--- src/rtl/pgm_sched_pkg.sv ---
// pgm_pkg: register map, CTRL bit indices and sequencer state encoding.
package pgm_pkg;
  localparam logic [15:0] ADDR_CTRL = 16'h0000;
  localparam logic [15:0] ADDR_LEN = 16'h0001;
  localparam logic [15:0] ADDR_COUNT = 16'h0002;
  localparam logic [15:0] ADDR_GAP = 16'h0003;
  localparam logic [15:0] ADDR_STATUS = 16'h0004;
  localparam logic [15:0] ADDR_SENT = 16'h0005;
  localparam int CTRL_START = 0;
  localparam int CTRL_STOP = 1;
  typedef enum logic [1:0] {IDLE, WAIT, READ, GAP} state_t;
endpackage

--- src/rtl/pgm_sched_if.sv ---
// pgm_sched_if: localbus request/response between a config master and the scheduler.
interface pgm_sched_if;
  logic cfg2sched_cs;
  logic cfg2sched_rw;
  logic [15:0] cfg2sched_addr;
  logic [31:0] cfg2sched_wdata;
  logic sched2cfg_ack;
  logic [31:0] sched2cfg_rdata;
  modport master(output cfg2sched_cs, cfg2sched_rw, cfg2sched_addr, cfg2sched_wdata, input sched2cfg_ack, sched2cfg_rdata);
  modport slave(input cfg2sched_cs, cfg2sched_rw, cfg2sched_addr, cfg2sched_wdata, output sched2cfg_ack, sched2cfg_rdata);
endinterface

--- src/rtl/pgm_sched_cfg.sv ---
// pgm_sched_cfg: localbus register file with one ack per cs assertion and START/STOP pulses.
module pgm_sched_cfg import pgm_pkg::*; (
  input logic clk,
  input logic rst_n,
  pgm_sched_if.slave bus,
  input logic busy,
  input logic [31:0] sent,
  output logic [7:0] len,
  output logic [31:0] count,
  output logic [15:0] gap,
  output logic start,
  output logic stop
);
  logic taken, acc, wr, ctrl_wr;
  logic [31:0] rd_val;
  always_comb begin
    acc = bus.cfg2sched_cs & ~taken;
    wr = acc & ~bus.cfg2sched_rw;
    ctrl_wr = wr & (bus.cfg2sched_addr == ADDR_CTRL);
    // STOP wins when both control bits are written together
    start = ctrl_wr & bus.cfg2sched_wdata[CTRL_START] & ~bus.cfg2sched_wdata[CTRL_STOP];
    stop = ctrl_wr & bus.cfg2sched_wdata[CTRL_STOP];
    rd_val = bus.cfg2sched_addr == ADDR_LEN ? {24'd0, len} :
             bus.cfg2sched_addr == ADDR_COUNT ? count :
             bus.cfg2sched_addr == ADDR_GAP ? {16'd0, gap} :
             bus.cfg2sched_addr == ADDR_STATUS ? {31'd0, busy} :
             bus.cfg2sched_addr == ADDR_SENT ? sent : '0;
  end
  always_ff @(posedge clk)
    if (!rst_n) begin
      taken <= 1'b0;
      bus.sched2cfg_ack <= 1'b0;
      bus.sched2cfg_rdata <= '0;
      len <= '0;
      count <= '0;
      gap <= '0;
    end else begin
      taken <= bus.cfg2sched_cs;
      bus.sched2cfg_ack <= acc;
      bus.sched2cfg_rdata <= (acc & bus.cfg2sched_rw) ? rd_val : '0;
      if (wr & (bus.cfg2sched_addr == ADDR_LEN)) len <= bus.cfg2sched_wdata[7:0];
      if (wr & (bus.cfg2sched_addr == ADDR_COUNT)) count <= bus.cfg2sched_wdata;
      if (wr & (bus.cfg2sched_addr == ADDR_GAP)) gap <= bus.cfg2sched_wdata[15:0];
    end
endmodule

--- src/rtl/pgm_sched.sv ---
// pgm_sched: localbus-programmed packet generator replaying packet-RAM words as bursts.
module pgm_sched import pgm_pkg::*; #(
  parameter PLATFORM = "Xilinx",
  parameter int PKT_MAX_WORDS = 128
) (
  input logic clk,
  input logic rst_n,
  pgm_sched_if.slave cfg,
  output logic sched2ram_rd,
  output logic [6:0] sched2ram_raddr,
  input logic [143:0] ram2sched_rdata,
  output logic [133:0] out_sched_data,
  output logic out_sched_data_wr,
  output logic out_sched_valid_wr,
  output logic out_sched_valid,
  input logic in_sched_alf,
  output logic sched_busy
);
  state_t state, ns, end_ns;
  logic [7:0] len, len_s, cnt;
  logic [31:0] count, count_s, sent;
  logic [15:0] gap, gap_s, gcnt;
  logic start, stop, stop_pend, stop_any, start_ok, issue, last, rd_d, last_d, unused_ok;
  pgm_sched_cfg u_cfg (
    .clk(clk), .rst_n(rst_n), .bus(cfg), .busy(sched_busy), .sent(sent),
    .len(len), .count(count), .gap(gap), .start(start), .stop(stop)
  );
  // WAIT issues word 0 itself when alf is clear, so GAP=0 bursts run back to back
  always_comb begin
    stop_any = stop_pend | stop;
    start_ok = start & (len != 8'd0) & (32'(len) <= PKT_MAX_WORDS) & (count != 32'd0);
    issue = (state == READ) | ((state == WAIT) & ~in_sched_alf & ~stop_any);
    last = issue & (cnt == len_s - 8'd1);
    end_ns = ((sent + 32'd1 == count_s) | stop_any) ? IDLE : gap_s == 16'd0 ? WAIT : GAP;
    ns = state;
    case (state)
      IDLE: ns = start_ok ? WAIT : IDLE;
      WAIT: ns = stop_any ? IDLE : !issue ? WAIT : last ? end_ns : READ;
      READ: ns = last ? end_ns : READ;
      GAP: ns = stop_any ? IDLE : gcnt == gap_s - 16'd1 ? WAIT : GAP;
      default: ns = IDLE;
    endcase
  end
  always_ff @(posedge clk)
    if (!rst_n) begin
      state <= IDLE;
      cnt <= '0;
      gcnt <= '0;
      sent <= '0;
      len_s <= '0;
      count_s <= '0;
      gap_s <= '0;
      stop_pend <= 1'b0;
      rd_d <= 1'b0;
      last_d <= 1'b0;
    end else begin
      state <= ns;
      rd_d <= issue;
      last_d <= last;
      stop_pend <= ns == IDLE ? 1'b0 : stop_pend | (stop & state != IDLE);
      gcnt <= state == GAP ? gcnt + 16'd1 : '0;
      if (issue) cnt <= last ? '0 : cnt + 8'd1;
      if (start_ok & state == IDLE) begin
        len_s <= len;
        count_s <= count;
        gap_s <= gap;
        sent <= '0;
      end
      if (last) sent <= sent + 32'd1;
    end
  assign sched2ram_rd = issue;
  assign sched2ram_raddr = issue ? cnt[6:0] : '0;
  assign out_sched_data = rd_d ? ram2sched_rdata[133:0] : '0;
  assign out_sched_data_wr = rd_d;
  assign out_sched_valid_wr = last_d;
  assign out_sched_valid = last_d;
  assign sched_busy = state != IDLE;
  assign unused_ok = ^{ram2sched_rdata[143:134], cnt[7], PLATFORM == "Xilinx"};
endmodule
--- src/flat_wrapper.sv ---
// flat-port wrapper written by rule: the top's interface ports become plain ports
module pgm_sched_flat import pgm_pkg::*;
#(
  parameter PLATFORM = "      ",
  parameter int PKT_MAX_WORDS = 128
)
  (clk, rst_n, sched2ram_rd, sched2ram_raddr, ram2sched_rdata, out_sched_data, out_sched_data_wr, out_sched_valid_wr, out_sched_valid, in_sched_alf, sched_busy, cfg_cfg2sched_cs, cfg_cfg2sched_rw, cfg_cfg2sched_addr, cfg_cfg2sched_wdata, cfg_sched2cfg_ack, cfg_sched2cfg_rdata);
  pgm_sched_if cfg_i ();
  input logic clk;
  input logic rst_n;
  output logic sched2ram_rd;
  output logic [6:0] sched2ram_raddr;
  input logic [143:0] ram2sched_rdata;
  output logic [133:0] out_sched_data;
  output logic out_sched_data_wr;
  output logic out_sched_valid_wr;
  output logic out_sched_valid;
  input logic in_sched_alf;
  output logic sched_busy;
  input wire logic [$bits(cfg_i.cfg2sched_cs)-1:0] cfg_cfg2sched_cs;
  input wire logic [$bits(cfg_i.cfg2sched_rw)-1:0] cfg_cfg2sched_rw;
  input wire logic [$bits(cfg_i.cfg2sched_addr)-1:0] cfg_cfg2sched_addr;
  input wire logic [$bits(cfg_i.cfg2sched_wdata)-1:0] cfg_cfg2sched_wdata;
  output wire logic [$bits(cfg_i.sched2cfg_ack)-1:0] cfg_sched2cfg_ack;
  output wire logic [$bits(cfg_i.sched2cfg_rdata)-1:0] cfg_sched2cfg_rdata;
  assign cfg_i.cfg2sched_cs = cfg_cfg2sched_cs;
  assign cfg_i.cfg2sched_rw = cfg_cfg2sched_rw;
  assign cfg_i.cfg2sched_addr = cfg_cfg2sched_addr;
  assign cfg_i.cfg2sched_wdata = cfg_cfg2sched_wdata;
  assign cfg_sched2cfg_ack = cfg_i.sched2cfg_ack;
  assign cfg_sched2cfg_rdata = cfg_i.sched2cfg_rdata;
  pgm_sched #(.PLATFORM(PLATFORM), .PKT_MAX_WORDS(PKT_MAX_WORDS)) u_core (.clk(clk), .rst_n(rst_n), .cfg(cfg_i), .sched2ram_rd(sched2ram_rd), .sched2ram_raddr(sched2ram_raddr), .ram2sched_rdata(ram2sched_rdata), .out_sched_data(out_sched_data), .out_sched_data_wr(out_sched_data_wr), .out_sched_valid_wr(out_sched_valid_wr), .out_sched_valid(out_sched_valid), .in_sched_alf(in_sched_alf), .sched_busy(sched_busy));
endmodule
--- config.mk ---
export PLATFORM = ihp-sg13g2
export DESIGN_NAME = pgm_sched_flat
export DESIGN_NICKNAME = d
export VERILOG_FILES = /design/src/rtl/pgm_sched_pkg.sv /design/src/rtl/pgm_sched_if.sv /design/src/rtl/pgm_sched_cfg.sv /design/src/rtl/pgm_sched.sv /design/src/flat_wrapper.sv
export SDC_FILE = /design/constraint.sdc
export NUM_CORES = 1
export LEC_CHECK = 0
export ABC_AREA = 1
export BUFFER_PORTS_ARGS = -buffer_cell sg13g2_buf_2
export CORE_MARGIN = 25
export CORE_UTILIZATION = 54
export CTS_CLUSTER_DIAMETER = 80
export DETAILED_ROUTE_END_ITERATION = 10
export PLACE_DENSITY = 0.95
export SETUP_SLACK_MARGIN = 0.15
export SKIP_CTS_REPAIR_TIMING = 1
export SLEW_MARGIN = 20
export SYNTH_ARGS = -nofsm -noshare
export SYNTH_HDL_FRONTEND = slang
export SYNTH_HIERARCHICAL = 1
export SYNTH_SLANG_ARGS = --single-unit
--- constraint.sdc ---
create_clock -name clk -period 3.2 [get_ports clk]
set_clock_uncertainty 0.1 [all_clocks]
set_input_delay 0.16 -clock clk [delete_from_list [all_inputs] [get_ports clk]]
set_output_delay 0.16 -clock clk [all_outputs]
set_load 0.01 [all_outputs]
==> results of run 1 <==
[critical path: stages, from the launching register on]
cell and delay, ps:
dfrbpq_1 250, inv_1 120, nor3_2 160, nand4_1 130
buf_2 110, nor3_2 100, nand4_1 260, nor3_2 140
nand4_1 170, nor3_2 180, buf_1 110, nand3_1 220
nand2_1 130, nand2_1 100, nand2_1 70, nand3_1 100
nor3_1 120, nand3_1 160, nor3_2 110, nand3_1 130
nand3_1 80, nand2_1 70, nor2_2 60, nor3_2 30
[sequential cells by signal, indices dropped and copies added, names as in the netlist, 2 cells and up]
register,cells
u_core/cnt,8
u_core/count_s,32
u_core/gap_s,16
u_core/gcnt,16
u_core/len_s,8
u_core/sent,32
u_core/state,2
u_core/u_cfg/bus.sched2cfg_rdata,32
u_core/u_cfg/count,32
u_core/u_cfg/gap,16
u_core/u_cfg/len,8
[final timing paths]
| check | cells after the start | endpoint | startpoint |
|---|---|---|---|
| setup / recovery | 23 | u_core/stop_pend | u_core/sent[2] |
| hold / removal | 4 | u_core/u_cfg/count[8] | cfg_cfg2sched_addr[0] |
| setup reg to reg | 23 | u_core/stop_pend | u_core/sent[2] |
| hold reg to reg | 1 | u_core/u_cfg/bus.sched2cfg_ack | u_core/u_cfg/taken |
[stage by stage]
step | cell area, µm² | TNS [ps] | hold WS [ps] | std cells | util, %
3_3_place_gp | 26500 | 0 | 155 | 2229 | 67.6
5_1_grt | 28900 | -590 | 74.7 | 2338 | 73.6
2_1_floorplan | 23200 | 0 | 150 | 1834 | -
4_1_cts | 27900 | -119 | -90.8 | 2263 | 71.2
6_report | 28900 | -402 | 88.9 | 2338 | 73.6
3_5_place_dp | 26500 | -93.9 | 161 | 2229 | 67.6
[synth_stat cells]
cell and instances:
xnor2_1 60, buf_1 62, nand3_1 117, a21o_1 1, nand2b_1 17, nor2b_2 1
inv_2 2, nor2b_1 19, buf_8 5, nand2_1 373, and2_1 1, tiehi 2
a22oi_1 23, buf_16 1, or4_1 1, nor4_1 10, nor2_2 4, and3_1 1
inv_1 282, buf_4 4, nand2_2 5, buf_2 15, or2_1 1, nor3_2 8
dfrbpq_1 207, nand2b_2 1, o21ai_1 71, nand4_1 17, a21oi_1 155, nor3_1 47
xor2_1 6, nor2_1 110
[layer usage]
metal / global-route usage, % / share of wire [%] / wire length [µm] / vias to the layer above
Metal5: 0.189 / 0.77 / 538 / -
Metal4: 1.37 / 14 / 9780 / 66
Metal3: 18.8 / 42 / 29300 / 1252
Metal2: 31.1 / 44 / 30500 / 6441
Metal1: - / - / - / 6476
[power groups by stage]
stage	registers, mW	logic, mW	clock network (mW)
finish	3.51	0.206	2.16
global route	3.50	0.222	2.25
CTS	3.51	0.164	2.13
detailed placement	3.54	0.163	0
global placement	3.54	0.158	0
floorplan	3.54	0.0618	0
[cell families after synthesis]
| family | after synthesis | synth area share [%] |
|---|---|---|
| other cells | 2 | 0.0669 |
| simple gates | 733 | 27.3 |
| xor+xnor | 66 | 4.42 |
| buf+inv | 371 | 10.9 |
| compound gates | 250 | 10.7 |
| flops | 207 | 46.7 |
[area by class of cell]
type / instances / area, µm² / share of cell area, %
clock inverters: 1 / 5.44 / 0.0188
clock buffers: 33 / 1390 / 4.80
multi-input cells: 1049 / 9280 / 32.1
inverters: 284 / 1550 / 5.37
flip-flops and latches: 207 / 10100 / 35.1
tie cells: 207 / 1500 / 5.20
repair buffers: 557 / 5030 / 17.4
==> qor.yml, run 1 <==
status:
  status: "complete, but fails checks"
  violations: "negative setup slack"
cts:
  clockBufferDepth: 3
  cts-root-buf: "buf_8"
  clk_latency_ps: 310
  path_clk_slew_ps: 30
  cts_tree: "built"
  cts_sinks: 207
  cts_htree_levels: 2
  cts-buffers-inserted: 31
timing:
  finalHoldViolations: 0
  setup_viol: 3
  slew_violations: 0
  max_slew_margin_pct: 85.3
  drv_fanout: 0
  tightest_slew_ps: 368
  fin_ws_ps: -174
  final.period_utilization_pct: 105
  fin_crit_ps: 3370
  fmax_mhz: 296
  rsz0062_at_grt: "yes"
routing:
  ant_nets: 0
  viasPerCell: 6.09
  first_pass_iters: 5
  drt-total-wl_um: 70100
  drc: 0
  vias: 14200
  drt_iter0_markers: 1598
  avgRoutedWirePerCell_um: 30.0
placement:
  port_buffers: 365
  gp_congestion: 0.777
  dp_hpwl_um: 51800
  preCtsSetupSlack_ps: -90.6
layout:
  final_common_cell: "buf_2"
  num_antenna_cells: 0
  area_growth_pct: 33.2
  final_cell_mix: "369 x buf_2, 362 x nand2_1, 282 x inv_1"
  fin_nets: 2534
  drive_gt1_share_pct: 19.2
  n_fill_cell: 1551
power_and_ir_drop:
  power_density_nw_per_um2: 203
  p_comb_share_pct: 3.5
  p_sw_share_pct: 15.2
  total_power_mw: 5.87
  ir_drop_uv: 5480
  p_int_mw: 4.98
  p_leak_nw: 876
  p_sw_mw: 0.896
  seq_power_share_pct: 59.7
  clock_power_share_pct: 36.8
floorplanning:
  die_w_um: 250
  dieArea_um2: 62700
  die_y_um: 250
  core_area_um2: 39200
  start_util_pct: 55.3
  tapCellCount: 0
  num_rows: 52
  boundaryPins: 376
worst_setup_path:
  start_kind: "flop"
  critPathKind: "reg2reg"
  rrSetupSlack_ps: -170
  cp_max_fo: 5
  worstPathRequired_ps: 3270
  crit_arrival_ps: 3450
  worst_setup_path_end_kind: "flop"
logic_synthesis:
  netlist_instances: 1629
  syn_area_um2: 21700
  yosysSeqAreaShare_pct: 46.7
  ys_ff_latch: 207
  ys.warnings.count: 5
  syn_avg_cell_area_um2: 13.3
  synth_area_leaders: "dfrbpq_1 47%, nand2_1 12%, inv_1 7.1%"
  yosysTopAreaCellShare_pct: 46.7
  ys_types: 32
  synth_top_area_cell: "dfrbpq_1"
grt:
  grt_pass1_wl_um: 89800
  grtUsageTotal_pct: 12.5
  antenna_found_initial: 0
  grt_overflow: 0
  grt_pass1_vias: 12000
  grt_start_max_net_pins: 9
job:
  drv_cap: 0
hold_path:
  min_path_type: "in2reg"
Note: power is estimated with default switching activity, not from simulation.
==> inputs of run 2 (changes only) <==
--- a/config.mk
+++ b/config.mk
@@ -5,10 +5,9 @@
 export SDC_FILE = /design/constraint.sdc
 export NUM_CORES = 1
 export LEC_CHECK = 0
-export ABC_AREA = 1
 export BUFFER_PORTS_ARGS = -buffer_cell sg13g2_buf_2
 export CORE_MARGIN = 25
-export CORE_UTILIZATION = 54
+export CORE_UTILIZATION = 55
 export CTS_CLUSTER_DIAMETER = 80
 export DETAILED_ROUTE_END_ITERATION = 10
 export PLACE_DENSITY = 0.95
==> run 2 against run 1 <==
Net effect:
- the flow now finishes without violations
- die area grew 5.0%
- utilization fell by 3.9 points
- register-to-register slack better by 900 ps
- power fell by 0.67%
- final cell count is 10% lower
- flip-flop and latch count stayed put
- synthesized cell count fell by 8.4%
- worst hold slack got worse by 73 ps
- critical endpoint is now u_core/sent[15]
==> qor.yml, run 2 <==
worst_setup_path:
  cp_max_fo: 8
  timing.rr.end: "u_core/state[1]"
  critPathKind: "in2reg"
  worst_setup_path_end_kind: "flop"
  crit_arrival_ps: 2620
  reg2regPathDepth: 11
  worstPathRequired_ps: 3270
  start_kind: "input pin"
  rr_startpoint: "u_core/sent[2]"
  rrSetupSlack_ps: 730
logic_synthesis:
  synth_comb_area_leader: "simple AND/OR/NAND/NOR gates"
  ys_types: 37
  ys_ff_latch: 207
  synthXorXnorAreaFrac_pct: 4.51
  syn_area_um2: 23500
  yosysTopAreaCellShare_pct: 43.2
  synthMostInstantiatedCell: "and2_1"
  synth_area_leaders: "dfrbpq_1 43%, and2_1 9.5%, mux2_1 6.9%"
  synth_simple_gate_area_share_pct: 28.8
  synthFlopType: "dfrbpq_1"
  netlist_instances: 1492
  synth.top_cells.by_count: "246 x and2_1, 207 x dfrbpq_1, 119 x a21oi_1, 92 x buf_1, 89 x mux2_1"
  synth-compound-area-share_pct: 9.34
  syn_avg_cell_area_um2: 15.7
  synth_top_area_cell: "dfrbpq_1"
  yosysSeqAreaShare_pct: 43.2
  ys.warnings.count: 5
  synthMuxAreaShare_pct: 7.04
routing:
  drt_iter0_markers: 1484
  avgRoutedWirePerCell_um: 32.4
  drc: 0
  ant_nets: 0
  first_pass_iters: 7
  vias: 13300
  drt-total-wl_um: 68000
  viasPerCell: 6.37
power_and_ir_drop:
  p_sw_share_pct: 14.8
  seq_power_share_pct: 60.1
  p_sw_mw: 0.866
  p_comb_share_pct: 3.3
  power_density_nw_per_um2: 199
  total_power_mw: 5.83
  clock_power_share_pct: 36.6
  p_leak_nw: 1020
  p_int_mw: 4.97
  ir_drop_uv: 3620
layout:
  final_cell_mix: "366 x buf_2, 246 x and2_1, 207 x dfrbpq_1, 207 x tiehi, 133 x buf_1"
  final_common_cell: "buf_2"
  drive_gt1_share_pct: 20.8
  final_util_pct: 69.7
  num_antenna_cells: 0
  final_area_um2: 29300
  fin_nets: 2291
  area_growth_pct: 24.8
grt:
  grt_pass1_vias: 12500
  grt_start_max_net_pins: 9
  gr-usage-metal2_pct: 32.4
  grt_pass1_wl_um: 97800
  antenna_found_initial: 0
  use_metal3_pct: 19.0
  grtUsageTotal_pct: 12.9
  grt_overflow: 0
  metal4_usage_pct: 1.83
  busiest_layer: "Metal2"
timing:
  fmax_mhz: 392
  setup_viol: 0
  finalHoldViolations: 0
  max_slew_margin_pct: 77.0
  fin_tns_setup_ps: 0
  slew_violations: 0
  drv_fanout: 0
  fin_ws_ps: 649
  final.period_utilization_pct: 79.7
  rsz0062_at_grt: "no"
  tightest_slew_ps: 578
  fin_crit_ps: 2550
cts:
  cts_htree_levels: 2
  path_clk_slew_ps: 30
  cts_sinks: 207
  cts-root-buf: "buf_8"
  clk_latency_ps: 300
  cts_tree: "built"
  cts-buffers-inserted: 31
  clockBufferDepth: 3
floorplanning:
  num_rows: 54
  boundaryPins: 376
  core_area_um2: 42000
  tapCellCount: 0
  die_y_um: 257
  die_w_um: 257
  dieArea_um2: 65900
  start_util_pct: 55.9
placement:
  dp_hpwl_um: 52500
  dpl_cell_area_um2: 27800
  preCtsSetupSlack_ps: 586
  gp_congestion: 0.789
  port_buffers: 365
hold_path:
  min_path_type: "in2reg"
  hold_path_depth: 3
  min_to: "u_core/count_s[11]"
  holdCritStartpoint: "rst_n"
job:
  drv_cap: 0
status:
  status: "completed"
==> run 2: cell types whose count changed after synthesis, moves of 34 or more <==
cell / change
nand2_1: -298
inv_1: -248
and2_1: +245
mux2_1: +89
nand2b_1: +57
a21oi_1: -36
nor2_1: -34
==> run 2: logic make-up after synthesis <==
family / count (synthesis)
and+or+nand+nor: 723
AOI/OAI and AO/OA: 221
DFF: 207
buffers and inverters: 176
muxes: 90
xor gates and xnor gates: 73
other: 2
==> run 2: worst max-delay path by stage <==
stage	from	end	slack, ps	cells past startpoint
4_1_cts	u_core/sent[3]	u_core/state[1]	790	10
3_5_place_dp	cfg_cfg2sched_addr[10]	u_core/sent[28]	590	15
2_1_floorplan	cfg_cfg2sched_addr[0]	u_core/cnt[7]	1210	14
6_report	cfg_cfg2sched_cs	u_core/sent[15]	650	15
3_3_place_gp	cfg_cfg2sched_addr[10]	u_core/sent[28]	680	15
5_1_grt	u_core/sent[3]	u_core/state[1]	510	10
==> run 2: area by class of cell <==
cell class	count	area [µm²]
clock buffers	33	1390
clock inverters	1	5.44
fillers	1776	12700
inverters	34	185
multi-input cells	1107	11700
flip-flops and latches	207	10100
tie cells	207	1500
repair buffers	506	4400
==> run 2: routing by layer <==
metal | vias to the layer above | routed length, µm
Metal5 | - | 120
Metal4 | 12 | 6980
Metal3 | 955 | 29200
Metal2 | 6163 | 31700
Metal1 | 6216 | -
==> run 2: power groups by stage <==
stage	Sequential, mW	Clock (mW)	Combinational [mW]
floorplan	3.54	0	0.0774
global placement	3.54	0	0.165
detailed placement	3.54	0	0.170
CTS	3.51	2.13	0.172
global route	3.50	2.22	0.208
finish	3.51	2.14	0.191
==> run 2: critical path, cell delays in order <==
cell           delay (ps)
dlygate4sd3_1         360
buf_2                  90
nand2b_1              110
nor2_1                140
nand4_1               190
nor2_1                300
nor4_1                120
mux2_1                200
nand2_1                80
or4_1                 190
buf_2                 180
buf_1                 180
a21oi_1                70
o21ai_1               140
a21oi_1               100
==> run 2: per-stage QoR <==
stage	instances	hold WS [ps]
2_1_floorplan	1697	147
3_3_place_gp	2054	201
3_5_place_dp	2054	202
4_1_cts	2088	-84.5
5_1_grt	2095	0.476
6_report	2095	15.8
==> inputs of run 3 (changes only) <==
--- a/config.mk
+++ b/config.mk
@@ -7,10 +7,10 @@
 export LEC_CHECK = 0
 export BUFFER_PORTS_ARGS = -buffer_cell sg13g2_buf_2
 export CORE_MARGIN = 25
-export CORE_UTILIZATION = 55
+export CORE_UTILIZATION = 50
 export CTS_CLUSTER_DIAMETER = 80
 export DETAILED_ROUTE_END_ITERATION = 10
-export PLACE_DENSITY = 0.95
+export PLACE_DENSITY = 0.91
 export SETUP_SLACK_MARGIN = 0.15
 export SKIP_CTS_REPAIR_TIMING = 1
 export SLEW_MARGIN = 20
==> constraint.sdc (replaced) <==
create_clock -name clk -period 2.3 [get_ports clk]
set_clock_uncertainty 0.1 [all_clocks]
set_input_delay 0.115 -clock clk [delete_from_list [all_inputs] [get_ports clk]]
set_output_delay 0.115 -clock clk [all_outputs]
set_load 0.01 [all_outputs]
==> run 3 against run 2 <==
Net effect:
- non-clock buffer count is 52 higher
- worst hold slack is essentially flat
- utilization is 4.2 points lower
- largest cell class unchanged
==> qor.yml, run 3 (synthesis results as in run 2) <==
status:
  status: "completed"
cts:
  cts-root-buf: "buf_8"
  cts_sinks: 207
  cts_tree: "built"
  path_clk_slew_ps: 30
  clk_latency_ps: 300
  cts-buffers-inserted: 31
  cts_htree_levels: 2
  clockBufferDepth: 3
worst_setup_path:
  start_kind: "flop"
  slowest_delay_ps: 290
  timing.rr.end: "u_core/state[1]"
  worst_setup_path_end_kind: "flop"
  crit_arrival_ps: 2180
  cp_slowest_cell: "and4_1"
  cp_max_fo: 7
  crit_top_cell: "and4_1"
  critPathKind: "reg2reg"
  reg2regPathDepth: 8
  cp_cell_sequence: "and4_1 -> and4_1 -> and4_1 -> mux2_1 -> a22oi_1 -> or4_1 -> o21ai_1 -> nand3_1"
  rrSetupSlack_ps: 190
  worstPathRequired_ps: 2360
  rr_startpoint: "u_core/sent[13]"
timing:
  fin_ws_ps: 186
  setup_viol: 0
  max_slew_margin_pct: 80.1
  finalHoldViolations: 0
  final.period_utilization_pct: 91.9
  drv_fanout: 0
  slew_violations: 0
  rsz0062_at_grt: "yes"
  fin_tns_setup_ps: 0
  tightest_slew_ps: 500
  fmax_mhz: 473
  fin_crit_ps: 2110
  holdWs_ps: 15.9
power_and_ir_drop:
  power_density_nw_per_um2: 271
  p_leak_nw: 1190
  ir_drop_uv: 10100
routing:
  first_pass_iters: 5
  drt_iter0_markers: 1263
  drc: 0
  drt-total-wl_um: 66900
  vias: 13200
  ant_nets: 0
  avgRoutedWirePerCell_um: 31.1
  viasPerCell: 6.16
grt:
  grt_start_max_net_pins: 9
  grt_overflow: 0
  grt_pass1_vias: 12000
  grtUsageTotal_pct: 11.4
  grt_pass1_wl_um: 93900
  antenna_found_initial: 0
layout:
  n_fill_cell: 2163
  fin_nets: 2343
  final_common_cell: "buf_2"
  area_growth_pct: 27.5
  num_antenna_cells: 0
  drive_gt1_share_pct: 21.2
  fin_cells: 2147
  final_cell_mix: "376 x buf_2, 245 x and2_1, 207 x tiehi"
floorplanning:
  start_util_pct: 51.4
  boundaryPins: 376
  die_y_um: 267
  dieArea_um2: 71100
  num_rows: 56
  tapCellCount: 0
  die_w_um: 267
  core_area_um2: 45700
placement:
  preCtsSetupSlack_ps: 160
  gp_congestion: 0.743
  dp_hpwl_um: 53600
  dp.cells: 2075
  port_buffers: 365
job:
  drv_cap: 0
hold_path:
  min_path_type: "in2reg"
  holdCritStartpoint: "cfg_cfg2sched_rw"
  hold_path_depth: 4
  min_to: "u_core/u_cfg/bus.sched2cfg_rdata[21]"
## run 3: changes by cell type in the layout (fill, tap and decap cells not counted), moves of 2 or more
cell and delta:
nor2_1 -2, dlygate4sd3_1 +20, buf_2 +10, buf_1 +17, buf_4 +4, nor2_2 +2
## run 3: final cells by class
class                           instances  area, µm²  share of cell area (%)
Sequential cell                       207      10100                    33.9
Clock buffer                           33       1390                    4.64
Tie cell                              207       1500                    5.02
Timing Repair Buffer                  558       5020                    16.8
Multi-Input combinational cell       1107      11700                    39.1
Inverter                               34        185                   0.618
Clock inverter                          1       5.44                  0.0182
## run 3: stage by stage
stage | util, % | power (mW) | instance area, µm²
finish | 65.5 | 8.13 | 29900
floorplan | - | 5.03 | 25000
detailed placement | 61.2 | 5.16 | 28000
CTS | 64.2 | 8.07 | 29400
global placement | 61.2 | 5.15 | 28000
global route | 65.5 | 8.28 | 29900
## run 3: worst max-delay path by stage
stage,to,startpoint,cells after the start
after floorplan,u_core/cnt[7],cfg_cfg2sched_addr[0],14
after global placement,u_core/state[1],u_core/sent[10],8
after detailed placement,u_core/sent[14],cfg_cfg2sched_addr[14],14
after CTS,u_core/state[1],u_core/sent[10],8
after global routing,u_core/state[1],u_core/sent[9],11
final,u_core/state[1],u_core/sent[13],8
## run 3: routing by layer
| layer | wire length [µm] | vias to the layer above | track usage, % |
|---|---|---|---|
| Metal1 | - | 6321 | - |
| Metal2 | 32900 | 6152 | 29.0 |
| Metal3 | 27800 | 739 | 16.8 |
| Metal4 | 6070 | 8 | 0.947 |
| Metal5 | 60 | - | 0 |
## run 3: report_power, final
part	internal, mW	switching [mW]	total [mW]
logic	0.135	0.153	0.288
registers	4.88	0.000797	4.88
clock network	1.92	1.05	2.96
## run 3: worst max-delay path, delay by kind of cell, from the launching register on
kind / cells / cell delay (ps)
AOI/OAI and AO/OA: 2 / 200
muxes: 1 / 140
and+or+nand+nor: 5 / 1260
DFF: 1 / 280
